## src/rtl/mem_wait_controller_if.sv

```systemverilog
// CPU/RAM bus bundle for mem_wait_controller: load/store handshake plus RAM strobes.
// slave = the controller; master = the requester and RAM side.
interface mem_wait_controller_if #(
    parameter int width      = 16,
    parameter int addr_width = 8
);
    logic                  req;
    logic                  we;
    logic [addr_width-1:0] addr;
    logic [width-1:0]      wdata;
    logic                  ready;
    logic [width-1:0]      rdata;
    logic                  error;
    logic                  mem_en;
    logic                  mem_we;
    logic [addr_width-1:0] mem_addr;
    logic [width-1:0]      mem_wdata;
    logic [width-1:0]      mem_rdata;

    modport slave (
        input  req, we, addr, wdata, mem_rdata,
        output ready, rdata, error, mem_en, mem_we, mem_addr, mem_wdata
    );

    modport master (
        output req, we, addr, wdata, mem_rdata,
        input  ready, rdata, error, mem_en, mem_we, mem_addr, mem_wdata
    );
endinterface

```

## src/rtl/mem_wait_controller.sv

```systemverilog
// Single-outstanding memory access controller with a fixed RAM wait-state window.
// Optional read bypass of a repeated address is enabled by defining MEMCTRL_READ_BYPASS_EN.
module mem_wait_controller #(
    parameter int width       = 16,
    parameter int addr_width  = 8,
    parameter int mem_depth   = 1 << addr_width,
    parameter int wait_states = 2
) (
    input logic                 clk,
    input logic                 rst,
    mem_wait_controller_if.slave bus
);
    localparam logic [0:0] IDLE   = 1'b0;
    localparam logic [0:0] ACCESS = 1'b1;

    // One extra bit so mem_depth == 2**addr_width cannot wrap the bound.
    localparam logic [addr_width:0] max_addr = (addr_width + 1)'(mem_depth - 1);
    localparam logic [3:0]          ws_init  = 4'(wait_states);

    logic [0:0] state;
    logic [3:0] cnt;
    logic       pend;
    logic       pend_err;
    logic       oor;
    logic       hit;
    logic       done;

    assign oor  = {1'b0, bus.addr} > max_addr;
    assign done = (state == ACCESS) && (cnt == 4'd0);

`ifdef MEMCTRL_READ_BYPASS_EN
    logic [addr_width-1:0] last_addr;
    logic                  last_valid;

    assign hit = last_valid && !bus.we && (bus.addr == last_addr);

    always_ff @(posedge clk) begin
        if (rst) begin
            last_valid <= 1'b0;
            last_addr  <= '0;
        end else if (done) begin
            if (bus.mem_we) begin
                last_valid <= 1'b0;
            end else begin
                last_valid <= 1'b1;
                last_addr  <= bus.mem_addr;
            end
        end
    end
`else
    assign hit = 1'b0;
`endif

    // Error and bypass responses park in pend for one cycle so their latency
    // matches a zero-wait access; the held req is not re-accepted meanwhile.
    always_ff @(posedge clk) begin
        if (rst) begin
            state         <= IDLE;
            cnt           <= '0;
            pend          <= 1'b0;
            pend_err      <= 1'b0;
            bus.ready     <= 1'b0;
            bus.error     <= 1'b0;
            bus.rdata     <= '0;
            bus.mem_en    <= 1'b0;
            bus.mem_we    <= 1'b0;
            bus.mem_addr  <= '0;
            bus.mem_wdata <= '0;
        end else begin
            bus.ready <= 1'b0;
            case (state)
                IDLE: begin
                    if (pend) begin
                        pend      <= 1'b0;
                        bus.ready <= 1'b1;
                        bus.error <= pend_err;
                    end else if (bus.req) begin
                        if (oor || hit) begin
                            pend     <= 1'b1;
                            pend_err <= oor;
                        end else begin
                            state         <= ACCESS;
                            cnt           <= ws_init;
                            bus.mem_en    <= 1'b1;
                            bus.mem_we    <= bus.we;
                            bus.mem_addr  <= bus.addr;
                            bus.mem_wdata <= bus.wdata;
                        end
                    end
                end
                ACCESS: begin
                    if (cnt != 4'd0) begin
                        cnt <= cnt - 4'd1;
                    end else begin
                        state      <= IDLE;
                        bus.mem_en <= 1'b0;
                        bus.mem_we <= 1'b0;
                        bus.ready  <= 1'b1;
                        bus.error  <= 1'b0;
                        if (!bus.mem_we) bus.rdata <= bus.mem_rdata;
                    end
                end
                default: state <= IDLE;
            endcase
        end
    end
endmodule

```

## src/flat_wrapper.sv

```systemverilog
// flat-port wrapper written by rule: the top's interface ports become plain ports
module mem_wait_controller_flat 
#(
    parameter int width       = 16,
    parameter int addr_width  = 8,
    parameter int mem_depth   = 1 << addr_width,
    parameter int wait_states = 2
)
  (clk, rst, bus_req, bus_we, bus_addr, bus_wdata, bus_mem_rdata, bus_ready, bus_rdata, bus_error, bus_mem_en, bus_mem_we, bus_mem_addr, bus_mem_wdata);
  mem_wait_controller_if #(.width(width), .addr_width(addr_width)) bus_i ();
  input logic clk;
  input logic rst;
  input wire logic [$bits(bus_i.req)-1:0] bus_req;
  input wire logic [$bits(bus_i.we)-1:0] bus_we;
  input wire logic [$bits(bus_i.addr)-1:0] bus_addr;
  input wire logic [$bits(bus_i.wdata)-1:0] bus_wdata;
  input wire logic [$bits(bus_i.mem_rdata)-1:0] bus_mem_rdata;
  output wire logic [$bits(bus_i.ready)-1:0] bus_ready;
  output wire logic [$bits(bus_i.rdata)-1:0] bus_rdata;
  output wire logic [$bits(bus_i.error)-1:0] bus_error;
  output wire logic [$bits(bus_i.mem_en)-1:0] bus_mem_en;
  output wire logic [$bits(bus_i.mem_we)-1:0] bus_mem_we;
  output wire logic [$bits(bus_i.mem_addr)-1:0] bus_mem_addr;
  output wire logic [$bits(bus_i.mem_wdata)-1:0] bus_mem_wdata;
  assign bus_i.req = bus_req;
  assign bus_i.we = bus_we;
  assign bus_i.addr = bus_addr;
  assign bus_i.wdata = bus_wdata;
  assign bus_i.mem_rdata = bus_mem_rdata;
  assign bus_ready = bus_i.ready;
  assign bus_rdata = bus_i.rdata;
  assign bus_error = bus_i.error;
  assign bus_mem_en = bus_i.mem_en;
  assign bus_mem_we = bus_i.mem_we;
  assign bus_mem_addr = bus_i.mem_addr;
  assign bus_mem_wdata = bus_i.mem_wdata;
  mem_wait_controller #(.width(width), .addr_width(addr_width), .mem_depth(mem_depth), .wait_states(wait_states)) u_core (.clk(clk), .rst(rst), .bus(bus_i));
endmodule
```

## config.mk

```make
export PLATFORM = ihp-sg13g2
export DESIGN_NAME = mem_wait_controller_flat
export DESIGN_NICKNAME = d
export VERILOG_FILES = /design/src/rtl/mem_wait_controller_if.sv /design/src/rtl/mem_wait_controller.sv /design/src/flat_wrapper.sv
export SDC_FILE = /design/constraint.sdc
export NUM_CORES = 1
export LEC_CHECK = 0
export BUFFER_PORTS_ARGS = -buffer_cell sg13g2_buf_1
export CORE_UTILIZATION = 49
export DETAILED_ROUTE_END_ITERATION = 10
export PLACE_DENSITY = 0.9
export SYNTH_ARGS = -nofsm -noshare
export SYNTH_HDL_FRONTEND = slang
export SYNTH_SLANG_ARGS = --single-unit
```

## constraint.sdc

```tcl
create_clock -name clk -period 1.25 [get_ports clk]
set_clock_uncertainty 0.1 [all_clocks]
set_input_delay 0.25 -clock clk [delete_from_list [all_inputs] [get_ports clk]]
set_output_delay 0.25 -clock clk [all_outputs]
set_load 0.01 [all_outputs]
```

==> results of run 1 <==
where the power goes:
part           total, mW  switching [mW]  internal [mW]
Sequential          2.21          0.0303           2.18
Clock              0.574           0.309          0.264
Combinational      0.291           0.180          0.111
layer usage:
metal / vias up / wire length, µm / track usage [%]
Metal1: 988 / - / -
Metal2: 774 / 4800 / 21.5
Metal3: 29 / 2910 / 9.84
Metal4: 0 / 182 / 0.122
Metal5: - / 0 / 0
tightest hold or removal path, cell delays in order:
cell     delay (ns)
buf_1          0.05
nand2_1        0.03
a21oi_1        0.04
cell type report:
type | count | area share (%)
Multi-Input combinational cell | 148 | 26.4
Sequential cell | 48 | 47.5
Inverter | 2 | 0.220
Clock buffer | 9 | 2.64
Tie cell | 49 | 7.18
Timing Repair Buffer | 108 | 16.1
registers in the layout, indices dropped and copies added, names as in the netlist:
register and flops:
u_core.bus.ready 1, u_core.bus.mem_wdata 16, u_core.bus.mem_en 1, u_core.bus.rdata 16, u_core.state 1, u_core.cnt 4
u_core.bus.mem_we 1, u_core.bus.mem_addr 8
worst paths after layout:
kind,startpoint,endpoint,depth (start not counted)
worst min register to register,u_core.bus.mem_wdata[15]$_SDFFE_PP0P_,u_core.bus.mem_wdata[15]$_SDFFE_PP0P_,2
worst max register to register,u_core.cnt[1]$_SDFFE_PP0P_,u_core.bus.rdata[12]$_SDFFE_PP0P_,5
worst min-delay path,bus_wdata[3],u_core.bus.mem_wdata[3]$_SDFFE_PP0P_,3
worst max-delay path,u_core.cnt[1]$_SDFFE_PP0P_,u_core.bus.rdata[12]$_SDFFE_PP0P_,5
placed cells by master (no fill, tap or decap):
master    Yosys  final
inv_1         2      2
a21oi_1      32     32
tiehi         1     48
a21oi_2      10     10
dfrbpq_1     48     48
or3_1         1      1
nand2_2      10     10
nor3_1        2      2
nor2b_1       1      1
buf_2         1      7
nand2_1      73     73
a221oi_1      1      1
buf_1        12    101
nand3_1       1      1
nand2b_2      1      1
nand3b_1      2      2
nand2b_1      3      3
nor3_2        1      1
a22oi_1       1      1
nor2b_2       1      1
buf_4         1      9
nor4_1        1      1
tielo         1      1
nor2_1        5      5
o21ai_1       2      2
cells by family (layout without fill, tap and decap cells):
kind of cell           count (synthesis)  in the layout  synth area share (%)
other                                  2             49                 0.380
and+or+nand+nor                      102            102                  21.7
buffers and inverters                 17            119                  3.80
AOI/OAI and AO/OA                     46             46                  12.5
DFF                                   48             48                  61.5
per-stage QoR:
| step | area (µm²) | cells | util (%) |
|---|---|---|---|
| 6_report | 4960 | 364 | 67.8 |
| 3_5_place_dp | 4820 | 355 | 66.0 |
| 4_1_cts | 4960 | 364 | 67.8 |
| 2_1_floorplan | 4160 | 262 | - |
| 3_3_place_gp | 4820 | 355 | 66.0 |
| 5_1_grt | 4960 | 364 | 67.8 |
==> results.md, run 1 <==
- Synth top area cells: dfrbpq_1 62%, nand2_1 14%, a21oi_1 7.6%
- Post-CTS setup buffers: 0
- Cells after synthesis: approximately 220
- Initial antenna violation count: 0
- Total power: between 3 and 4 mW
- Commonest cells post-synth: 73 x nand2_1, 48 x dfrbpq_1, 32 x a21oi_1
- Final setup fails: 0
- Post-synthesis register bit count: between 40 and 50
- CTS tree: built
- Antenna fix cells: 0
- Top FF cell, synth: dfrbpq_1
- Yosys cell types: 26
- Max-fanout violation count: 0
- CTS H-tree depth: 3
- Setup WS pre-CTS: 0.0324 ns
- Core area: 7300 µm²
- Drt pass-1 iters: 4
- Nets: 410
- Avg Cell Area, Syn: roughly 18 µm²
- Final period util: between 90% and 100%
- Final hold violations: 0
- Kind of cell adding the most delay to the critical path: simple AND/OR/NAND/NOR gates
- GPL Wtd Cong: slightly above 0.5
- Die height: ~120 µm
- Residual DRC: 0
- Cell taking the most area after synthesis: dfrbpq_1
- # resized after CTS: 0
- Io pins: 88
- Critical Path Start Type: flip-flop
- Leakage: 167 nW
- Vias in the first global route: just under 2,000
- Fillcell total: approximately 370
- Dpl hpwl: between 6 and 7 mm
- Worst path slowest cell: dfrbpq_1
- Max Fclk: roughly 860 MHz
- Port Buffers: 86
- Crit Path Category: reg2reg
- Detailed Route WL: ~8 mm
- Slew Limit Fails: 0
- PnR worst setup slack: 0.0859 ns
- Worst-path clk slew: ~0.050 ns
- Hold WC Path Type: in2reg
- Worst path cell trace: or3_1 -> nor3_2 -> buf_2 -> nand2_1 -> a21oi_1
- Area of the multi-input gates: between 1000 and 1500 µm²
- Fin Setup TNS: 0 ns
- Die Area: 15,200 µm²
- Share of layout cells above drive strength 1: 10.7%
- Seq. cell area: between 2000 and 2500 µm²
- CP max FO: 8
- P&R area growth vs syn: 29.7%
- Max stage delay on crit path: between 0.2 and 0.25 ns
- Std-Cell Rows: 22
- Worst-Skew Late Latency: about 0.23 ns
- DIE WIDTH: between 100 and 150 µm
- Top cell type's share of synthesized area: roughly three fifths
- Unrepaired setup endpoints after global routing: false
- CP Buf/Inv Count: 1
- PwrDens: slightly above 600 nW/µm²
- Slew headroom: between 90% and 100%
- Final Critical Period: about 1.2 ns
- 1st-iter DRT viols: 129
- Worst-margin pin slew: around 0.24 ns
- Worst Path Arrival: between 1 and 1.5 ns
- CTS Root Cell: buf_4
- Clock Sinks: between 40 and 50
- Reg-to-reg slack, setup: ~0.086 ns
- Via total after detailed routing: between 1,500 and 2,000
- Initial core utilization: ~52%
- Largest net degree at the start of global routing: 9
- Vias/cell: 4.92
- Gr ovfl total: 0
- Hold_buf cts: 0
- ANT nets after route: 0
- Hold WS: between 0.07 and 0.08 ns
- Synth warn: 1
- First-pass GRT wire length: approximately 13 mm
- TritonCTS Buffers: 9
- Synthesized area: about 3800 µm²
- Crit. End Element: flip-flop
- Well-Tap Cells: 0
- Peak supply drop: ~0.0036 V
- Outcome: completed
- Worst path required time: 1.25 ns
- CTS Buffer Depth: 2
- Max Cap Viol: 0
- Count leader, synth: nand2_1
- Seq/Total Area, Yosys: approximately 60%
- Routed WL per cell: 21.7 µm
- GRT Total Usage: about 7.5%
Note: power is estimated with default switching activity, not from simulation.
==> inputs of run 2 (changes only) <==
Settings changed: CORE_UTILIZATION 49 to 45, PLACE_DENSITY 0.9 to 0.87.
Clock period 1.25 ns to 1 ns, I/O delays scaled along.
==> results.md, run 2 (same netlist as run 1, synthesis figures left out) <==
- Outcome: finished with violations
- Failing checks: negative setup slack
- Max Cap Viol: 0
- Worst Path Arrival: 1.08 ns
- Crit Path Category: reg2reg
- Fraction of power consumed by sequential logic: roughly 69%
- Residual DRC: 0
- DIE WIDTH: between 100 and 150 µm
- GPL Wtd Cong: 0.502
- Switching pwr: approximately 0.70 mW
- Commonest non-fill, non-tap cells in the layout: 108 x buf_1, 67 x nand2_1, 48 x tiehi, 45 x dfrbpq_1, 26 x a21oi_1
- Part of the power in combinational logic: around a tenth
- Net Sw Frac: about 17%
- Hold_buf cts: 0
- Final setup fails: 16
- Std-Cell Rows: 24
- CTS Root Cell: buf_4
- Reg-to-reg slack, setup: -0.07 ns
- Dpl hpwl: 6.49 mm
- Fillcell total: between 400 and 500
- Final period util: 107%
- Largest net degree at the start of global routing: 9
- Hold path endpoint: u_core.bus.mem_wdata[6]$_SDFFE_PP0P_
- Total power: 4.02 mW
- Die Area: 16,200 µm²
- Placed cell area: slightly below 5000 µm²
- Top flop regs: u_core.bus.mem_wdata: 16 flops, u_core.bus.rdata: 16 flops, u_core.bus.mem_addr: 8 flops
- Worst path slowest cell: dfrbpq_2
- Initial antenna violation count: 0
- HP Start: bus_wdata[6]
- Vias in the first global route: 1,872
- Worst path required time: between 1 and 1.5 ns
- CP max FO: 8
- Reg-to-Reg End: u_core.bus.rdata[8]$_SDFFE_PP0P_
- ANT nets after route: 0
- P&R area growth vs syn: 37.8%
- Clock power share: 20.5%
- Share of layout cells above drive strength 1: 17.3%
- Die height: between 100 and 150 µm
- Initial core utilization: around 46%
- Worst-Skew Late Latency: around 0.23 ns
- CTS tree: built
- Fin Setup TNS: -0.680 ns
- Worst-margin pin slew: roughly 0.19 ns
- PnR worst setup slack: -0.0654 ns
- Drt pass-1 iters: 4
- Max stage delay on crit path: ~0.2 ns
- Slew Limit Fails: 0
- Hold Path Depth: 3
- Reg2Reg Depth: 6
- Gr ovfl total: 0
- Final Critical Period: 1.07 ns
- Worst path cell trace: buf_1 -> nor3_2 -> nand3b_1 -> buf_4 -> nand2_1 -> a21oi_2
- Hold WC Path Type: in2reg
- CTS H-tree depth: 3
- Via total after detailed routing: 1,827
- Well-Tap Cells: 0
- Leakage: roughly 220 nW
- Port Buffers: 86
- FF-to-FF Start: u_core.cnt[1]$_SDFFE_PP0P_
- Worst-path clk slew: 0.05 ns
- Commonest non-fill, non-tap cell in the layout: buf_1
- Clock Sinks: 48
- Detailed Route WL: around 8.0 mm
- Slew headroom: 92.5%
- Routed WL per cell: 20.9 µm
- Max Fclk: around 940 MHz
- Peak supply drop: between 0.005 and 0.006 V
- Unrepaired setup endpoints after global routing: true
- Final hold violations: 0
- Internal Power: between 3 and 4 mW
- Io pins: 88
- Crit. End Element: flip-flop
- GRT Total Usage: 6.89%
- TritonCTS Buffers: 9
- Core area: 8320 µm²
- 1st-iter DRT viols: 90
- First-pass GRT wire length: around 12 mm
- Max-fanout violation count: 0
- Nets: 421
- PwrDens: 764 nW/µm²
- Vias/cell: 4.78
- Design area: between 5000 and 6000 µm²
- Antenna fix cells: 0
- CTS Buffer Depth: 2
- Critical Path Start Type: flip-flop
## run 2: per-stage QoR
stage | setup slack (ns) | std cells | util [%] | hold slack (ns)
6_report | -0.0654 | 382 | 63.3 | 0.0247
5_1_grt | -0.123 | 382 | 63.3 | 0.0101
4_1_cts | -0.0313 | 378 | 61.8 | 0.0152
3_5_place_dp | -0.0266 | 362 | 59.5 | 0.184
3_3_place_gp | 0.0207 | 362 | 59.5 | 0.179
2_1_floorplan | 0.00120 | 262 | - | 0.181
## run 2: area by class of cell
class | instances | area, µm² | share of cell area [%]
clock buffers | 16 | 181 | 3.44
inverters | 2 | 10.9 | 0.207
multi-input cells | 148 | 1370 | 26.0
flip-flops and latches | 48 | 2360 | 44.7
tie cells | 49 | 356 | 6.75
repair buffers | 119 | 991 | 18.8
## run 2: power groups by stage
stage / Sequential (mW) / Clock (mW) / Combinational, mW
after detailed placement: 2.80 / 0 / 0.394
final: 2.77 / 0.826 / 0.431
after CTS: 2.76 / 0.859 / 0.401
after global routing: 2.77 / 0.934 / 0.482
after floorplan: 2.81 / 0 / 0.194
after global placement: 2.79 / 0 / 0.382
## run 2: critical path, delay by kind of cell, from the launching register on
kind                   cells  cell delay [ns]
DFF                        1             0.20
buffers and inverters      2             0.22
and+or+nand+nor            3             0.37
AOI/OAI and AO/OA          1             0.07
## run 2: repair_timing
action,CTS,global route
setup endpoints to repair,16,23
hold endpoints to repair,0,0
pin swaps,0,19
gates resized for setup,3,20
setup buffers,0,4
gates cloned,0,0
## run 2: how the worst max path moves through the flow
stage                               start                           endpoint  slack (ns)
3_3_place_gp   u_core.cnt[3]$_SDFFE_PP0P_   u_core.bus.rdata[3]$_SDFFE_PP0P_        0.02
5_1_grt        u_core.cnt[1]$_SDFFE_PP0P_   u_core.bus.rdata[8]$_SDFFE_PP0P_       -0.12
2_1_floorplan  u_core.cnt[2]$_SDFFE_PP0P_   u_core.bus.rdata[2]$_SDFFE_PP0P_       0.001
6_report       u_core.cnt[1]$_SDFFE_PP0P_   u_core.bus.rdata[8]$_SDFFE_PP0P_       -0.07
4_1_cts        u_core.cnt[1]$_SDFFE_PP0P_  u_core.bus.rdata[14]$_SDFFE_PP0P_       -0.03
3_5_place_dp   u_core.cnt[3]$_SDFFE_PP0P_   u_core.bus.rdata[8]$_SDFFE_PP0P_       -0.03
## run 2: routing by layer
metal	vias to the layer above	track usage, %	routed length, µm
Metal3	31	9.62	3090
Metal5	-	0	0
Metal2	781	19.2	4730
Metal1	1015	-	-
Metal4	0	0	180
==> inputs of run 3 (changes only) <==
Settings changed: CELL_PAD_IN_SITES_DETAIL_PLACEMENT set to 1, CELL_PAD_IN_SITES_GLOBAL_PLACEMENT set to 1, CORE_UTILIZATION 45 to 41, PLACE_DENSITY 0.87 to 0.95.
Clock period 1 ns to 1.29 ns, I/O delays scaled along.
==> results.md, run 3 (same netlist as run 1, synthesis figures left out) <==
- Outcome: completed
- Share of layout cells above drive strength 1: about 10%
- Total power: roughly 3.0 mW
- # resized after CTS: 0
- GPL Wtd Cong: 0.479
- Kind of cell adding the most delay to the critical path: simple AND/OR/NAND/NOR gates
- Max-fanout violation count: 0
- Final setup fails: 0
- Drt pass-1 iters: 4
- Post-CTS setup buffers: 0
- Placed cell area: between 4000 and 5000 µm²
- CTS H-tree depth: 3
- Via total after detailed routing: 1,788
- Worst-margin pin slew: ~0.21 ns
- Worst path required time: 1.29 ns
- Antenna fix cells: 0
- Hold WS: around 0.092 ns
- Port Buffers: 86
- Final hold violations: 0
- DIE WIDTH: 132 µm
- Design area: between 4000 and 5000 µm²
- Hold_buf cts: 0
- PnR worst setup slack: about 0.14 ns
- Well-Tap Cells: 0
- Fin Setup TNS: 0 ns
- Commonest non-fill, non-tap cell in the layout: buf_1
- Leakage: roughly 230 nW
- ANT nets after route: 0
- CP max FO: 8
- Hold WC Path Type: in2reg
- Crit Path Category: reg2reg
- Io pins: 88
- Critical Path Start Type: flip-flop
- CTS tree: built
- Crit. End Element: flip-flop
- First-pass GRT wire length: ~13 mm
- Die Area: approximately 17,000 µm²
- GRT Total Usage: under 10%
- Max stage delay on crit path: roughly 0.22 ns
- Largest net degree at the start of global routing: 9
- Slew headroom: between 90% and 100%
- Peak supply drop: 0.00653 V
- Setup WS pre-CTS: 0.124 ns
- CP Buf/Inv Count: 1
- Die height: roughly 130 µm
- TritonCTS Buffers: 9
- Max Fclk: ~870 MHz
- CTS Buffer Depth: 2
- Final period util: about 90%
- Max Cap Viol: 0
- Commonest non-fill, non-tap cells in the layout: 105 x buf_1, 73 x nand2_1, 48 x dfrbpq_1, 48 x tiehi, 32 x a21oi_1
- P&R area growth vs syn: 30.6%
- Vias in the first global route: about 2,000
- Worst path slowest cell: dfrbpq_1
- PwrDens: 598 nW/µm²
- Std-Cell Rows: 25
- Slew Limit Fails: 0
- Initial antenna violation count: 0
- Vias/cell: just under 5
- Gr ovfl total: 0
- Initial core utilization: 42.1%
- Placed Cells: roughly 360
- CTS Root Cell: buf_4
- Worst Path Arrival: 1.15 ns
- Routed WL per cell: 22.6 µm
- Residual DRC: 0
- Final core occ: a little under three fifths
- Detailed Route WL: ~8.3 mm
- Nets: about 410
- Unrepaired setup endpoints after global routing: false
- Final Critical Period: 1.15 ns
- 1st-iter DRT viols: 116
- Worst path cell trace: or3_1 -> nor3_2 -> buf_1 -> nand2_1 -> a21oi_1
- Dpl hpwl: between 7 and 8 mm
- Final Non-Filler Cells: between 300 and 400
- Core area: 9070 µm²
- Clock Sinks: 48
- Top flop regs: u_core.bus.mem_wdata: 16 flops, u_core.bus.rdata: 16 flops, u_core.bus.mem_addr: 8 flops
- Worst-Skew Late Latency: 0.22 ns
- Worst-path clk slew: 0.05 ns
## run 3: cell count changes in the layout (fill, tap and decap cells not counted), moves of 5 or more
cell / before / now
a21oi_1: 26 / 32
a21oi_2: 16 / 10
buf_2: 9 / 3
nand2_1: 67 / 73
nand2_2: 16 / 10
buf_8: 5 / 0
## run 3: worst register-to-register path: stages, from the launching register on
cell and delay, ns:
dfrbpq_1 0.22, or3_1 0.19, nor3_2 0.11, buf_1 0.22, nand2_1 0.11, a21oi_1 0.08
## run 3: routing by layer
layer / share of wire [%] / wire (µm) / vias to the layer above / GRT usage, %
Metal3: 39 / 3240 / 11 / 9.10
Metal2: 60 / 4950 / 786 / 19.1
Metal5: 0 / 0 / - / 0
Metal1: - / - / 991 / -
Metal4: 1.3 / 107 / 0 / 0
## run 3: final cells by class
class / instances / area, µm²
Multi-Input combinational cell: 148 / 1310
Inverter: 2 / 10.9
Clock buffer: 9 / 131
Fill cell: 660 / 4080
Timing Repair Buffer: 111 / 833
Sequential cell: 48 / 2350
Tie cell: 49 / 356
## run 3: worst paths after layout
kind | from | to | slack (ns) | cells after the start
setup reg to reg | u_core.cnt[1]$_SDFFE_PP0P_ | u_core.bus.rdata[1]$_SDFFE_PP0P_ | 0.14 | 5
hold reg to reg | u_core.bus.mem_en$_SDFFE_PP0P_ | u_core.bus.mem_en$_SDFFE_PP0P_ | 0.20 | 2
hold / removal | bus_wdata[8] | u_core.bus.mem_wdata[8]$_SDFFE_PP0P_ | 0.09 | 3
setup / recovery | u_core.cnt[1]$_SDFFE_PP0P_ | u_core.bus.rdata[1]$_SDFFE_PP0P_ | 0.14 | 5
## run 3: power breakdown
part | total (mW) | switching, mW | internal [mW]
clock | 0.554 | 0.297 | 0.256
sequential | 2.14 | 0.0290 | 2.12
combinational | 0.288 | 0.177 | 0.111
total | 2.99 | 0.503 | 2.48
